<file path="config.mk">
export PLATFORM = asap7
export DESIGN_NAME = cmd_stream_assembler
export DESIGN_NICKNAME = d
export VERILOG_FILES = /design/src/rtl/cmd_stream_assembler.sv
export SDC_FILE = /design/constraint.sdc
export NUM_CORES = 1
export LEC_CHECK = 0
export BUFFER_PORTS_ARGS = -buffer_cell BUFx2_ASAP7_75t_R
export CAP_MARGIN = 15
export CELL_PAD_IN_SITES_DETAIL_PLACEMENT = 1
export CELL_PAD_IN_SITES_GLOBAL_PLACEMENT = 1
export CORE_UTILIZATION = 44
export CORNER = TC
export CTS_CLUSTER_DIAMETER = 40
export CTS_CLUSTER_SIZE = 20
export DETAILED_ROUTE_END_ITERATION = 8
export PLACE_DENSITY_LB_ADDON = 0.1
export SYNTH_ARGS = -nofsm -noshare
export SYNTH_HDL_FRONTEND = slang
export SYNTH_SLANG_ARGS = --single-unit
</file>
<file path="constraint.sdc">
# times in ps, capacitances in fF
create_clock -name CLOCK_50 -period 280 [get_ports CLOCK_50]
set_input_delay 14 -clock CLOCK_50 [delete_from_list [all_inputs] [get_ports CLOCK_50]]
set_output_delay 14 -clock CLOCK_50 [all_outputs]
set_load 1 [all_outputs]
</file>
<file path="src/rtl/cmd_stream_assembler.sv">
// cmd_stream_assembler
// Collects 4-byte little-endian host debug frames from a byte-wide AXI-Stream.
// Each good frame becomes one CMD_WIDTH-bit command word in a small FIFO.
// Commands are presented one at a time to the control FSM / datapath.
// Each command is held until cmd_done (or the optional hold timeout), then
// followed by a stretch of all-zero output so the control FSM returns to start.
//
// Output FSM states:
//   state    | meaning
//   ---------+--------------------------------------------------------------
//   ST_IDLE  | output zero; pop the FIFO head as soon as one is queued
//   ST_HOLD  | driving a command; wait for cmd_done or hold timeout
//   ST_CLEAR | output zero for CLEAR_CYCLES cycles; cmd_done ignored
module cmd_stream_assembler #(
    parameter int CMD_WIDTH    = 29,
    parameter int FIFO_DEPTH   = 4,
    parameter int HOLD_CYCLES  = 0,
    parameter int CLEAR_CYCLES = 1
) (
    input  logic                             CLOCK_50,
    input  logic                             rst,
    input  logic [7:0]                       s_TDATA,
    input  logic                             s_TVALID,
    input  logic                             s_TLAST,
    output logic                             s_TREADY,
    input  logic                             cmd_done,
    output logic [CMD_WIDTH-1:0]             cmd_out_TDATA,
    output logic                             cmd_active,
    output logic                             err_frame,
    output logic [$clog2(FIFO_DEPTH+1)-1:0]  pending_count
);

    localparam int PTR_W  = $clog2(FIFO_DEPTH);
    localparam int CNT_W  = $clog2(FIFO_DEPTH + 1);
    localparam int HOLD_W = (HOLD_CYCLES > 1) ? $clog2(HOLD_CYCLES) : 1;
    localparam int CLR_W  = (CLEAR_CYCLES > 1) ? $clog2(CLEAR_CYCLES) : 1;

    // Timers are down-counters: loaded with N-1 on entry, terminal count at zero.
    localparam logic [HOLD_W-1:0] HOLD_LOAD = (HOLD_CYCLES > 0) ? HOLD_W'(HOLD_CYCLES - 1) : '0;
    localparam logic [CLR_W-1:0]  CLR_LOAD  = CLR_W'(CLEAR_CYCLES - 1);
    localparam logic [CNT_W-1:0]  DEPTH_CNT = CNT_W'(FIFO_DEPTH);

    typedef enum logic [1:0] {
        ST_IDLE,
        ST_HOLD,
        ST_CLEAR
    } state_t;

    // Frame assembly state
    logic [1:0]               byte_idx;
    logic [23:0]              low_bytes;
    logic                     resync;
    logic [31:0]              frame_word;
    logic [31-CMD_WIDTH:0]    frame_excess;
    logic                     accept;
    logic                     push;

    // FIFO state
    logic [CMD_WIDTH-1:0]     fifo_mem [FIFO_DEPTH];
    logic [PTR_W-1:0]         wr_ptr;
    logic [PTR_W-1:0]         rd_ptr;
    logic [CNT_W-1:0]         fifo_cnt;
    logic                     pop;

    // Output FSM state
    state_t                   state;
    logic [HOLD_W-1:0]        hold_cnt;
    logic [CLR_W-1:0]         clr_cnt;
    logic                     hold_expired;

    // Ready depends only on reset and the registered FIFO occupancy.
    assign s_TREADY      = !rst && (fifo_cnt < DEPTH_CNT);
    assign accept        = s_TVALID && s_TREADY;
    assign pending_count = fifo_cnt;

    // Byte 3 is never stored: it is combined with the three stored bytes at the
    // accepting edge so the command can be pushed on that same edge.
    assign frame_word    = {s_TDATA, low_bytes};
    assign frame_excess  = frame_word[31:CMD_WIDTH];
    assign push          = accept && !resync && (byte_idx == 2'd3) && s_TLAST
                           && (frame_excess == '0);

    assign pop           = (state == ST_IDLE) && (fifo_cnt != '0);
    assign hold_expired  = (HOLD_CYCLES > 0) && (hold_cnt == '0);

    // Frame assembly: byte index, partial word, framing errors and resync.
    always_ff @(posedge CLOCK_50) begin
        if (rst) begin
            byte_idx  <= 2'd0;
            low_bytes <= '0;
            resync    <= 1'b0;
            err_frame <= 1'b0;
        end else begin
            err_frame <= 1'b0;
            if (accept) begin
                if (resync) begin
                    // Drop bytes until the lost frame's TLAST; no further errors.
                    if (s_TLAST) begin
                        resync <= 1'b0;
                    end
                end else if (byte_idx == 2'd3) begin
                    byte_idx <= 2'd0;
                    if (!s_TLAST) begin
                        err_frame <= 1'b1;
                        resync    <= 1'b1;
                    end else if (frame_excess != '0) begin
                        err_frame <= 1'b1;
                    end
                end else if (s_TLAST) begin
                    err_frame <= 1'b1;
                    byte_idx  <= 2'd0;
                end else begin
                    case (byte_idx)
                        2'd0:    low_bytes[7:0]   <= s_TDATA;
                        2'd1:    low_bytes[15:8]  <= s_TDATA;
                        default: low_bytes[23:16] <= s_TDATA;
                    endcase
                    byte_idx <= byte_idx + 2'd1;
                end
            end
        end
    end

    // Command FIFO; simultaneous push and pop leave the occupancy unchanged.
    always_ff @(posedge CLOCK_50) begin
        if (rst) begin
            wr_ptr   <= '0;
            rd_ptr   <= '0;
            fifo_cnt <= '0;
        end else begin
            if (push) begin
                fifo_mem[wr_ptr] <= frame_word[CMD_WIDTH-1:0];
                wr_ptr           <= wr_ptr + 1'b1;
            end
            if (pop) begin
                rd_ptr <= rd_ptr + 1'b1;
            end
            case ({push, pop})
                2'b10:   fifo_cnt <= fifo_cnt + 1'b1;
                2'b01:   fifo_cnt <= fifo_cnt - 1'b1;
                default: fifo_cnt <= fifo_cnt;
            endcase
        end
    end

    // Output FSM with registered command outputs and hold/clear timers.
    always_ff @(posedge CLOCK_50) begin
        if (rst) begin
            state         <= ST_IDLE;
            cmd_out_TDATA <= '0;
            cmd_active    <= 1'b0;
            hold_cnt      <= '0;
            clr_cnt       <= '0;
        end else begin
            case (state)
                ST_IDLE: begin
                    if (pop) begin
                        cmd_out_TDATA <= fifo_mem[rd_ptr];
                        cmd_active    <= 1'b1;
                        hold_cnt      <= HOLD_LOAD;
                        state         <= ST_HOLD;
                    end
                end
                ST_HOLD: begin
                    // cmd_done and a timeout on the same edge give one CLEAR.
                    if (cmd_done || hold_expired) begin
                        cmd_out_TDATA <= '0;
                        cmd_active    <= 1'b0;
                        clr_cnt       <= CLR_LOAD;
                        state         <= ST_CLEAR;
                    end else if (hold_cnt != '0) begin
                        hold_cnt <= hold_cnt - 1'b1;
                    end
                end
                ST_CLEAR: begin
                    if (clr_cnt == '0) begin
                        state <= ST_IDLE;
                    end else begin
                        clr_cnt <= clr_cnt - 1'b1;
                    end
                end
                default: begin
                    state         <= ST_IDLE;
                    cmd_out_TDATA <= '0;
                    cmd_active    <= 1'b0;
                end
            endcase
        end
    end

endmodule

</file>
==> results of run 1 <==
## power by group through the flow
stage / Combinational [mW] / Sequential [mW] / Clock (mW)
2_1_floorplan: 0.502 / 0.952 / 0
3_3_place_gp: 0.623 / 0.961 / 0
3_5_place_dp: 0.628 / 0.962 / 0
4_1_cts: 0.636 / 0.933 / 0.728
5_1_grt: 0.665 / 0.934 / 0.751
6_report: 0.629 / 0.931 / 0.723
## logic make-up (layout without fill, tap and decap cells)
family,count (synthesis),after routing
AOI/OAI and AO/OA,271,271
and+or+nand+nor,272,273
xor gates and xnor gates,4,4
buffers and inverters,191,269
DFF,185,185
## worst max-delay path by stage
stage,from,end,slack (ps),cells after the start
floorplan,byte_idx[0],fifo_mem[0][24],-13,6
global placement,pending_count[2],fifo_mem[0][12],0.9,6
detailed placement,pending_count[2],fifo_mem[1][17],-3,6
CTS,byte_idx[0],fifo_mem[0][8],-4,6
global route,byte_idx[0],fifo_mem[0][6],-13,6
finish,byte_idx[0],fifo_mem[0][3],-8,6
## layout make-up
cell class,count,share of cell area [%]
multi-input combinational,548,41.1
sequential,185,39.2
timing repair buffer,134,8.76
clock buffer,22,3.60
inverter,103,3.28
tap,122,2.58
clock inverter,10,1.53
## cell usage after synthesis, types with 4 or more instances
cell type and n:
NAND2x1 108, OR4x1 4, NOR2x1 33, OA211x2 86
BUFx3 13, INVx1 103, AND3x1 9, BUFx2 63
OR4x2 4, AO21x1 4, AOI21x1 98, BUFx6f 8
AND2x2 101, BUFx4f 4, OR3x1 4, AND4x1 5
DFFHQNx1 185, OA21x2 80
## metal layers
layer  share of wire [%]  up-vias  global-route usage [%]
M7                     0        -                       0
M6                     0        0                       0
M5                   1.8        0                    2.18
M4                   5.7       50                    1.48
M3                    53      280                    20.1
M2                    40     4397                    20.5
M1                     -     3123                       -
## cell usage in the layout (no fill, tap or decap), drive strengths merged
master | synthesis | final
NOR2 | 33 | 33
AND4 | 5 | 5
OR5 | 1 | 1
AND3 | 9 | 9
OR3 | 4 | 5
INV | 103 | 108
AND2 | 101 | 101
OA211 | 86 | 86
XNOR2 | 3 | 3
NAND2 | 108 | 108
OAI21 | 2 | 2
CKINVDC | 0 | 5
AO21 | 4 | 4
AOI211 | 1 | 1
OA21 | 80 | 80
AOI21 | 98 | 98
OR2 | 3 | 3
BUF | 88 | 156
OR4 | 8 | 8
DFFHQN | 185 | 185
XOR2 | 1 | 1
## registers in the layout (all words and copies together), names as in the netlist, named ones only
signal         count
state              2
fifo_mem         116
low_bytes         24
err_frame          1
pending_count      3
byte_idx           2
cmd_out_TDATA     29
resync             1
cmd_active         1
wr_ptr             2
rd_ptr             2
## stage by stage
| stage | utilization (%) | setup slack, ps | hold slack, ps |
|---|---|---|---|
| after detailed placement | 46.3 | -3.10 | 39.8 |
| after CTS | 49.8 | -4.15 | 0.338 |
| final | 50.6 | -8.34 | 4.64 |
| after global placement | 46.3 | 0.916 | 39.1 |
| after floorplan | - | -13.5 | 18.1 |
| after global routing | 50.6 | -13.5 | 0.920 |
## timing repair
| action | in CTS | in global routing |
|---|---|---|
| gates resized for setup | 3 | 29 |
| setup buffers | 0 | 3 |
| hold buffers | 32 | 1 |
| endpoints found under the hold margin | 53 | 2 |
| setup endpoints to repair | 115 | 135 |
| pin swaps | 0 | 1 |
| cloned | 0 | 4 |
## worst max-delay path, cell delays in order, from the launching register on
cell and delay (ps):
DFFHQNx1 57, OR2x2 29, OR5x1 53, OR4x2 63, BUFx6f 30, AND2x2 25
AOI21x1 12
==> summary.md, run 1 <==
### Detailed routing
• **post-detailed-route via-to-cell ratio** 6.98
• **Starting DRT DRC Count** 117
• **length of routed M3 wiring** 1350 um
• **M2 routed wirelength after detailed routing** 1020 um
• **post-detailed-routing wire length** 2560 um
• **total number of vias** 7,850
• **amount of wire on M4 after detailed routing** 147 um
• **Detail Route Antenna Nets** 0
• **Detailed Routing Iterations Pass 1** 3
• **WL per Instance** 2.28 um
• **Post-route DRC** 0

### Critical path
• **setup slack on the worst flop-to-flop path** -8 ps
• **end of the worst register-to-register path** fifo_mem[0][3]
• **crit end category** flop
• **CP Data Required Time** 351 ps
• **classification of the worst setup path** reg -> reg
• **worst-case reg-to-reg path depth** 6
• **critical path peak fanout** 12
• **crit path DAT** 360 ps
• **worst reg2reg path startpoint** byte_idx[0]
• **Worst Setup Start Kind** flop

### Pwr
• **share of power burned in combinational logic** 27.5%
• **reported leakage power** 149 nW
• **peak ir drop on the vdd network** 5.32 mV
• **switching component of the power** 657 uW
• **Final Power** 2.28 mW
• **Net Sw Frac** 28.8%
• **relative contribution of the clock network to total power** 31.7%
• **internal cell power** 1.63 mW
• **power density relative to cell area** 16,600 mW/mm2
• **sequential group share of total power** 40.8%

### Final layout
• **multi-input gate area in the final layout** 56.6 um2
• **design area** 138 um2
• **diode insertion count for antenna repair** 0
• **register cell area after layout** 54.0 um2
• **area added between synthesis and finish** 13.9%
• **proportion of layout cells with a drive suffix above 1** 45.2%
• **Fillers** 1,762
• **filler-free cell count of the finished design** 1,124
• **Nets** 1,002

### Timing
• **fin crit share** 103%
• **actual slew at the worst max-slew pin** 173 ps
• **slack of the critical path** -8.34 ps
• **Max-Slew Margin vs Limit** 45.8%
• **setup repair after global routing missed its margin** yes
• **Hold Fails Final Rpt** 0
• **final-report setup violation count** 97
• **largest clock skew in the final design** 6.88 ps
• **final total negative setup slack** -419 ps
• **f_max** 3.47 GHz
• **final count of pins violating max slew** 0
• **time the worst path needs with I/O delays and setup** 288 ps

### Synth
• **netlist area before placement** 121 um2
• **post-synthesis xor/xnor area fraction** 0.531%
• **adder-cell share of the synthesized area** 0%
• **ranking of synthesized cells by area** DFFHQNx1 45%, AOI21x1 9.5%, OA211x2 8.3%, NAND2x1 7.8%, AND2x2 7.3%
• **area share of the leading cell type in the synthesized netlist** 44.6%
• **async set-or-reset flop fraction in the synthesized netlist** 0%
• **Compound-Gate Fraction of Synth Area** 25.1%
• **Yosys reg bits** 185
• **post-synthesis cell type count** 24
• **simple logic cell fraction of the synthesized area** 19.9%
• **Avg Inst Size Synth** 0.131 um2
• **number of nets produced by synthesis** 936
• **gate count after technology mapping** 923
• **Post-synth top flop** DFFHQNx1
• **fraction of the yosys area taken by sequential cells** 44.6%
• **cell taking the most area after synthesis** DFFHQNx1
• **largest family of logic cells by synthesized area** compound AO/OA/AOI/OAI gates
• **Synthesis Warnings** 1

### Status
• **outcome** finished, violations left
• **failing checks** negative setup slack

### GRT
• **first-pass GRT wire length** 3990 um
• **via count of the first global-routing pass** 7,759
• **grt ovf** 0
• **global routing usage summed across all routing layers** 9.16%
• **pin count of the biggest net entering global routing** 65

### Min path
• **worst min-delay path startpoint** s_TDATA[5]
• **worst min path class** in -> reg
• **hold endpoint** low_bytes[5]
• **Min-Delay Path Depth** 4

### Placement
• **placed insts** 1,052
• **routability congestion estimate** 0.555
• **number of I/O port buffers** 47
• **Placed Instance Area** 126 um2
• **half-perimeter wire length after detailed placement** 1680 um

### Floorplanning
• **Core Footprint** 272 um2
• **overall die area** 345 um2
• **Die X-Extent** 18.6 um
• **height of the die** 18.6 um
• **Initial Utilization** 44.4%
• **num rows** 61
• **I/O pin count** 48

### CTS
• **CTS tree** built
• **deepest level of the CTS H-tree** 4
• **Bufs on Longest Clock Path** 2
• **clock latency on the worst-skew pair** 87 ps
• **number of clock sinks seen by CTS** 185
• **Clk pin slew, worst setup/hold paths** 19 ps
• **root buffer cell** BUFx4
• **CTS Buf Count** 17

### Job
• **count of max-cap constraint violations** 0

Note: power is estimated with default switching activity, not from simulation.
==> inputs of run 2 (changes only) <==
--- a/config.mk
+++ b/config.mk
@@ -11,6 +11,7 @@
 export CELL_PAD_IN_SITES_GLOBAL_PLACEMENT = 1
 export CORE_UTILIZATION = 44
 export CORNER = TC
+export CTS_BUF_LIST = BUFx16f_ASAP7_75t_R
 export CTS_CLUSTER_DIAMETER = 40
 export CTS_CLUSTER_SIZE = 20
 export DETAILED_ROUTE_END_ITERATION = 8
==> run 2 against run 1 <==
Against the previous run: power up 6.4%; hold slack worse by 0.61 ps; sequential cell count unchanged; die area unchanged; critical endpoint is now fifo_mem[3][2]; critical path depth unchanged; the run still ends with negative setup slack unresolved; critical path type unchanged; clock-buffer cell count down 2; sequential power up 0.9%; largest cell class unchanged.
==> summary.md, run 2 (synthesized netlist as in run 1, its figures left out) <==
### Placement
• **half-perimeter wire length after detailed placement** 1680 um
• **pre-CTS WS** -3.10 ps
• **routability congestion estimate** 0.555
• **number of I/O port buffers** 47
• **placed insts** 1,052

### Status
• **failing checks** negative setup slack
• **outcome** finished, violations left

### Timing
• **f_max** 3.48 GHz
• **final count of pins violating max slew** 0
• **slack of the critical path** -7.46 ps
• **fin crit share** 103%
• **time the worst path needs with I/O delays and setup** 287 ps
• **worst hold margin** 4.04 ps
• **Hold Fails Final Rpt** 0
• **Max-Slew Margin vs Limit** 45.8%
• **largest clock skew in the final design** 9.70 ps
• **final-report setup violation count** 76
• **actual slew at the worst max-slew pin** 174 ps
• **setup repair after global routing missed its margin** yes

### Critical path
• **CP Data Required Time** 322 ps
• **end of the worst register-to-register path** fifo_mem[3][2]
• **Worst Setup Start Kind** flop
• **crit end category** flop
• **setup slack on the worst flop-to-flop path** -7 ps
• **critical path peak fanout** 23
• **crit path DAT** 329 ps
• **worst reg2reg path startpoint** byte_idx[1]
• **worst-case reg-to-reg path depth** 6
• **classification of the worst setup path** reg -> reg

### CTS
• **Bufs on Longest Clock Path** 2
• **number of clock sinks seen by CTS** 185
• **root buffer cell** BUFx16f
• **CTS Buf Count** 17
• **CTS tree** built
• **Clk pin slew, worst setup/hold paths** 15 ps
• **deepest level of the CTS H-tree** 4
• **clock latency on the worst-skew pair** 63 ps

### Floorplanning
• **Core Footprint** 272 um2
• **Initial Utilization** 44.4%
• **num rows** 61
• **I/O pin count** 48
• **Die X-Extent** 18.6 um
• **height of the die** 18.6 um
• **overall die area** 345 um2

### Final layout
• **Most flops, register** fifo_mem
• **max reg flops** 116
• **most common library cell in the layout ignoring fill and taps** DFFHQNx1
• **diode insertion count for antenna repair** 0
• **most frequent cells in the layout** 184 x DFFHQNx1, 104 x NAND2x1, 103 x INVx1, 98 x AOI21x1, 96 x AND2x2
• **largest registers in the final layout** fifo_mem x116, cmd_out_TDATA x29, low_bytes x24
• **area added between synthesis and finish** 13.2%
• **proportion of layout cells with a drive suffix above 1** 43.9%
• **filler-free cell count of the finished design** 1,102
• **Nets** 980

### Detailed routing
• **post-detailed-route via-to-cell ratio** 6.96
• **M2 routed wirelength after detailed routing** 1010 um
• **length of routed M3 wiring** 1300 um
• **amount of wire on M4 after detailed routing** 151 um
• **post-detailed-routing wire length** 2500 um
• **Post-route DRC** 0
• **Starting DRT DRC Count** 105
• **Detailed Routing Iterations Pass 1** 4
• **total number of vias** 7,671
• **WL per Instance** 2.27 um
• **Detail Route Antenna Nets** 0

### Pwr
• **power density relative to cell area** 17,700 mW/mm2
• **reported leakage power** 148 nW
• **peak ir drop on the vdd network** 7.23 mV

### GRT
• **via count of the first global-routing pass** 7,697
• **global routing usage summed across all routing layers** 9.09%
• **pin count of the biggest net entering global routing** 65
• **first-pass GRT wire length** 3960 um
• **grt ovf** 0

### Min path
• **worst min path class** in -> reg
• **hold endpoint** pending_count[2]
• **worst min-delay path startpoint** rst
• **Min-Delay Path Depth** 4

### Job
• **count of max-cap constraint violations** 0

[run 2: cell count changes in the layout (fill, tap and decap cells not counted)]
cell     change
BUFx10      -17
INVx2        +1
AND2x4      -13
BUFx24       -3
BUFx16f     +20
BUFx4        -1
AND2x2      +13
BUFx6f       -1
BUFx4f       +1
INVx1        +1
BUFx2       -21
BUFx3        -2
[run 2: how the worst max path moves through the flow]
stage	start	end	depth (start not counted)
final	byte_idx[1]	fifo_mem[3][2]	6
after global routing	byte_idx[1]	fifo_mem[3][2]	6
after CTS	byte_idx[0]	fifo_mem[0][8]	6
after detailed placement	pending_count[2]	fifo_mem[1][17]	6
after global placement	pending_count[2]	fifo_mem[0][12]	6
after floorplan	byte_idx[0]	fifo_mem[0][24]	6
[run 2: area by class of cell]
class / instances / area (um2)
multi-input cells: 548 / 55.8
flip-flops and latches: 185 / 54.0
fillers: 1726 / 135
inverters: 103 / 4.52
well taps: 122 / 3.56
repair buffers: 112 / 10.4
clock inverters: 12 / 2.22
clock buffers: 20 / 6.42
[run 2: timing repair]
item	in CTS	in global routing
hold buffers	12	0
setup buffers	2	2
endpoints found under the hold margin	35	0
pin swaps	2	0
cloned	1	1
setup endpoints to repair	99	130
gates resized for setup	4	11
[run 2: stage by stage]
stage | total power, mW | utilization, % | TNS (ps) | area, um2
after floorplan | 1.45 | - | -1364 | 122
after global placement | 1.58 | 46.3 | 0 | 126
after detailed placement | 1.59 | 46.3 | -31.3 | 126
after CTS | 2.45 | 50.0 | -16.8 | 136
after global routing | 2.50 | 50.3 | -747 | 137
final | 2.43 | 50.3 | -223 | 137
[run 2: per-layer routing]
layer  vias up  share of wire, %  global-route usage [%]
M7           -                 0                       0
M6           0                 0                       0
M5           0               1.7                    1.89
M4          43               6.0                    2.07
M3         271                52                    19.5
M2        4278                40                    20.6
M1        3079                 -                       -
[run 2: report_power, final]
| group | switching (mW) | total [mW] | internal (mW) |
|---|---|---|---|
| Sequential | 0.0452 | 0.939 | 0.893 |
| Combinational | 0.284 | 0.623 | 0.339 |
| Clock | 0.355 | 0.867 | 0.512 |
| Total | 0.684 | 2.43 | 1.74 |
[run 2: worst max-delay path, stage by stage, from the launching register on]
cell      delay, ps
DFFHQNx1         54
OR2x2            29
OR5x1            53
OR4x2            62
BUFx12f          29
AND2x2           25
AOI21x1          12
==> inputs of run 3 (changes only) <==
--- a/config.mk
+++ b/config.mk
@@ -15,6 +15,7 @@
 export CTS_CLUSTER_DIAMETER = 40
 export CTS_CLUSTER_SIZE = 20
 export DETAILED_ROUTE_END_ITERATION = 8
+export HOLD_SLACK_MARGIN = 15.0
 export PLACE_DENSITY_LB_ADDON = 0.1
 export SYNTH_ARGS = -nofsm -noshare
 export SYNTH_HDL_FRONTEND = slang
==> run 3 against run 2 <==
Against the previous run: the run still ends with negative setup slack unresolved; sequential cell count unchanged; global-route usage is 0.15 points higher; critical endpoint is now fifo_mem[0][8]; utilization grew 0.51 points; sequential power about the same; worst setup slack better by 0.058 ps; clock power about the same; critical path type unchanged; highest routed layer unchanged; clock skew up 0.45 ps; sequential share of layout area is 0.40 points lower.
==> summary.md, run 3 (synthesized netlist as in run 1, its figures left out) <==
### Timing
• **f_max** 3.48 GHz
• **fin crit share** 103%
• **largest clock skew in the final design** 10.1 ps
• **time the worst path needs with I/O delays and setup** 287 ps
• **final count of pins violating max slew** 0
• **setup repair after global routing missed its margin** yes
• **final-report setup violation count** 69
• **Max-Slew Margin vs Limit** 47.5%
• **slack of the critical path** -7.40 ps
• **actual slew at the worst max-slew pin** 168 ps
• **Hold Fails Final Rpt** 0

### Critical path
• **largest stage delay on the critical path** 58 ps
• **classification of the worst setup path** reg -> reg
• **crit path DAT** 330 ps
• **critical path peak fanout** 16
• **crit end category** flop
• **standard cell with the maximum stage delay on the critical path** OR4x2
• **CP Cell Sequence** OR2x2 > OR5x1 > OR4x2 > BUFx6f > AND2x2 > AOI21x1
• **Worst Setup Start Kind** flop
• **CP Data Required Time** 323 ps

### Status
• **failing checks** negative setup slack
• **outcome** finished, violations left

### GRT
• **global routing usage on M3** 19.8%
• **grt ovf** 0
• **via count of the first global-routing pass** 7,792
• **global routing usage summed across all routing layers** 9.23%
• **pin count of the biggest net entering global routing** 65
• **Top Usage Layer GRT** M2
• **M2 demand-to-capacity share in global routing** 21.0%
• **GR M4 Demand/Resource** 2.02%
• **first-pass GRT wire length** 4010 um

### Final layout
• **most common library cell in the layout ignoring fill and taps** DFFHQNx1
• **most frequent cells in the layout** 184 x DFFHQNx1, 104 x NAND2x1, 103 x INVx1, 98 x AOI21x1, 96 x AND2x2
• **filler-free cell count of the finished design** 1,121
• **proportion of layout cells with a drive suffix above 1** 44.9%
• **Most flops, register** fifo_mem
• **Nets** 999
• **largest registers in the final layout** fifo_mem x116, cmd_out_TDATA x29, low_bytes x24
• **diode insertion count for antenna repair** 0
• **max reg flops** 116
• **share of the core filled with cells** 50.8%
• **design area** 138 um2
• **Fillers** 1,738
• **area added between synthesis and finish** 14.4%

### Placement
• **number of I/O port buffers** 47
• **half-perimeter wire length after detailed placement** 1680 um
• **routability congestion estimate** 0.555
• **Placed Instance Area** 126 um2
• **pre-CTS WS** -3.10 ps
• **placed insts** 1,052

### Detailed routing
• **total number of vias** 7,880
• **post-detailed-route via-to-cell ratio** 7.03
• **Detailed Routing Iterations Pass 1** 3
• **Post-route DRC** 0
• **post-detailed-routing wire length** 2570 um
• **WL per Instance** 2.29 um
• **Starting DRT DRC Count** 105
• **Detail Route Antenna Nets** 0

### Job
• **count of max-cap constraint violations** 0

### Pwr
• **power density relative to cell area** 17,700 mW/mm2
• **peak ir drop on the vdd network** 7.24 mV
• **Final Power** 2.44 mW
• **reported leakage power** 149 nW

### Floorplanning
• **Initial Utilization** 44.4%
• **num rows** 61
• **overall die area** 345 um2
• **height of the die** 18.6 um
• **Die X-Extent** 18.6 um
• **Core Footprint** 272 um2
• **I/O pin count** 48

### CTS
• **deepest level of the CTS H-tree** 4
• **root buffer cell** BUFx16f
• **Clk pin slew, worst setup/hold paths** 14 ps
• **CTS tree** built
• **clock latency on the worst-skew pair** 63 ps
• **number of clock sinks seen by CTS** 185
• **CTS Buf Count** 17
• **Bufs on Longest Clock Path** 2

### Min path
• **worst min path class** in -> reg

==> run 3: changes by cell type in the layout (fill, tap and decap cells not counted) <==
cell and delta:
BUFx2 +18, BUFx3 +1
==> run 3: worst max-delay path, delay by kind of cell, from the launching register on <==
kind	cells	cell delay, ps
compound gates	1	12
buf+inv	1	28
flops	1	54
simple gates	4	167
==> run 3: worst paths after layout <==
path	start	endpoint	cells past startpoint	slack, ps
setup / recovery	byte_idx[1]	fifo_mem[0][8]	6	-7
hold / removal	s_TVALID	resync	4	21
setup reg to reg	byte_idx[1]	fifo_mem[0][8]	6	-7
hold reg to reg	low_bytes[1]	fifo_mem[2][1]	1	65
==> run 3: what timing repair did <==
item                       4_1_cts  5_1_grt
setup endpoints to repair       99      134
setup buffers                    2        3
hold buffers                    30        1
hold endpoints to repair        51        1
cloned                           1        1
pin swaps                        2        3
resized for setup                4       11
==> run 3: layout make-up <==
cell class	count	area, um2	share of cell area [%]
flip-flops and latches	185	54.0	39.0
multi-input cells	548	55.8	40.3
well taps	122	3.56	2.57
clock inverters	12	2.22	1.60
repair buffers	131	11.8	8.54
clock buffers	20	6.42	4.64
inverters	103	4.52	3.27
==> run 3: routing by layer <==
metal | vias up | share of wire [%] | wire length, um
M1 | 3117 | - | -
M2 | 4410 | 40 | 1030
M3 | 300 | 52 | 1330
M4 | 53 | 6.2 | 159
M5 | 0 | 1.7 | 43
M6 | 0 | 0 | 0
M7 | - | 0 | 0
==> run 3: power by group <==
part	total (mW)	leakage (nW)	internal, mW	switching (mW)
Clock	0.869	11.6	0.512	0.357
Combinational	0.633	97.4	0.345	0.288
Sequential	0.938	40.0	0.893	0.0453
==> run 3: through the flow <==
step	hold WS [ps]	setup TNS, ps
after CTS	15.7	-16.7
after detailed placement	39.8	-31.3
after global placement	39.1	0
after global routing	19.6	-808
after floorplan	18.1	-1364
final	21.4	-201
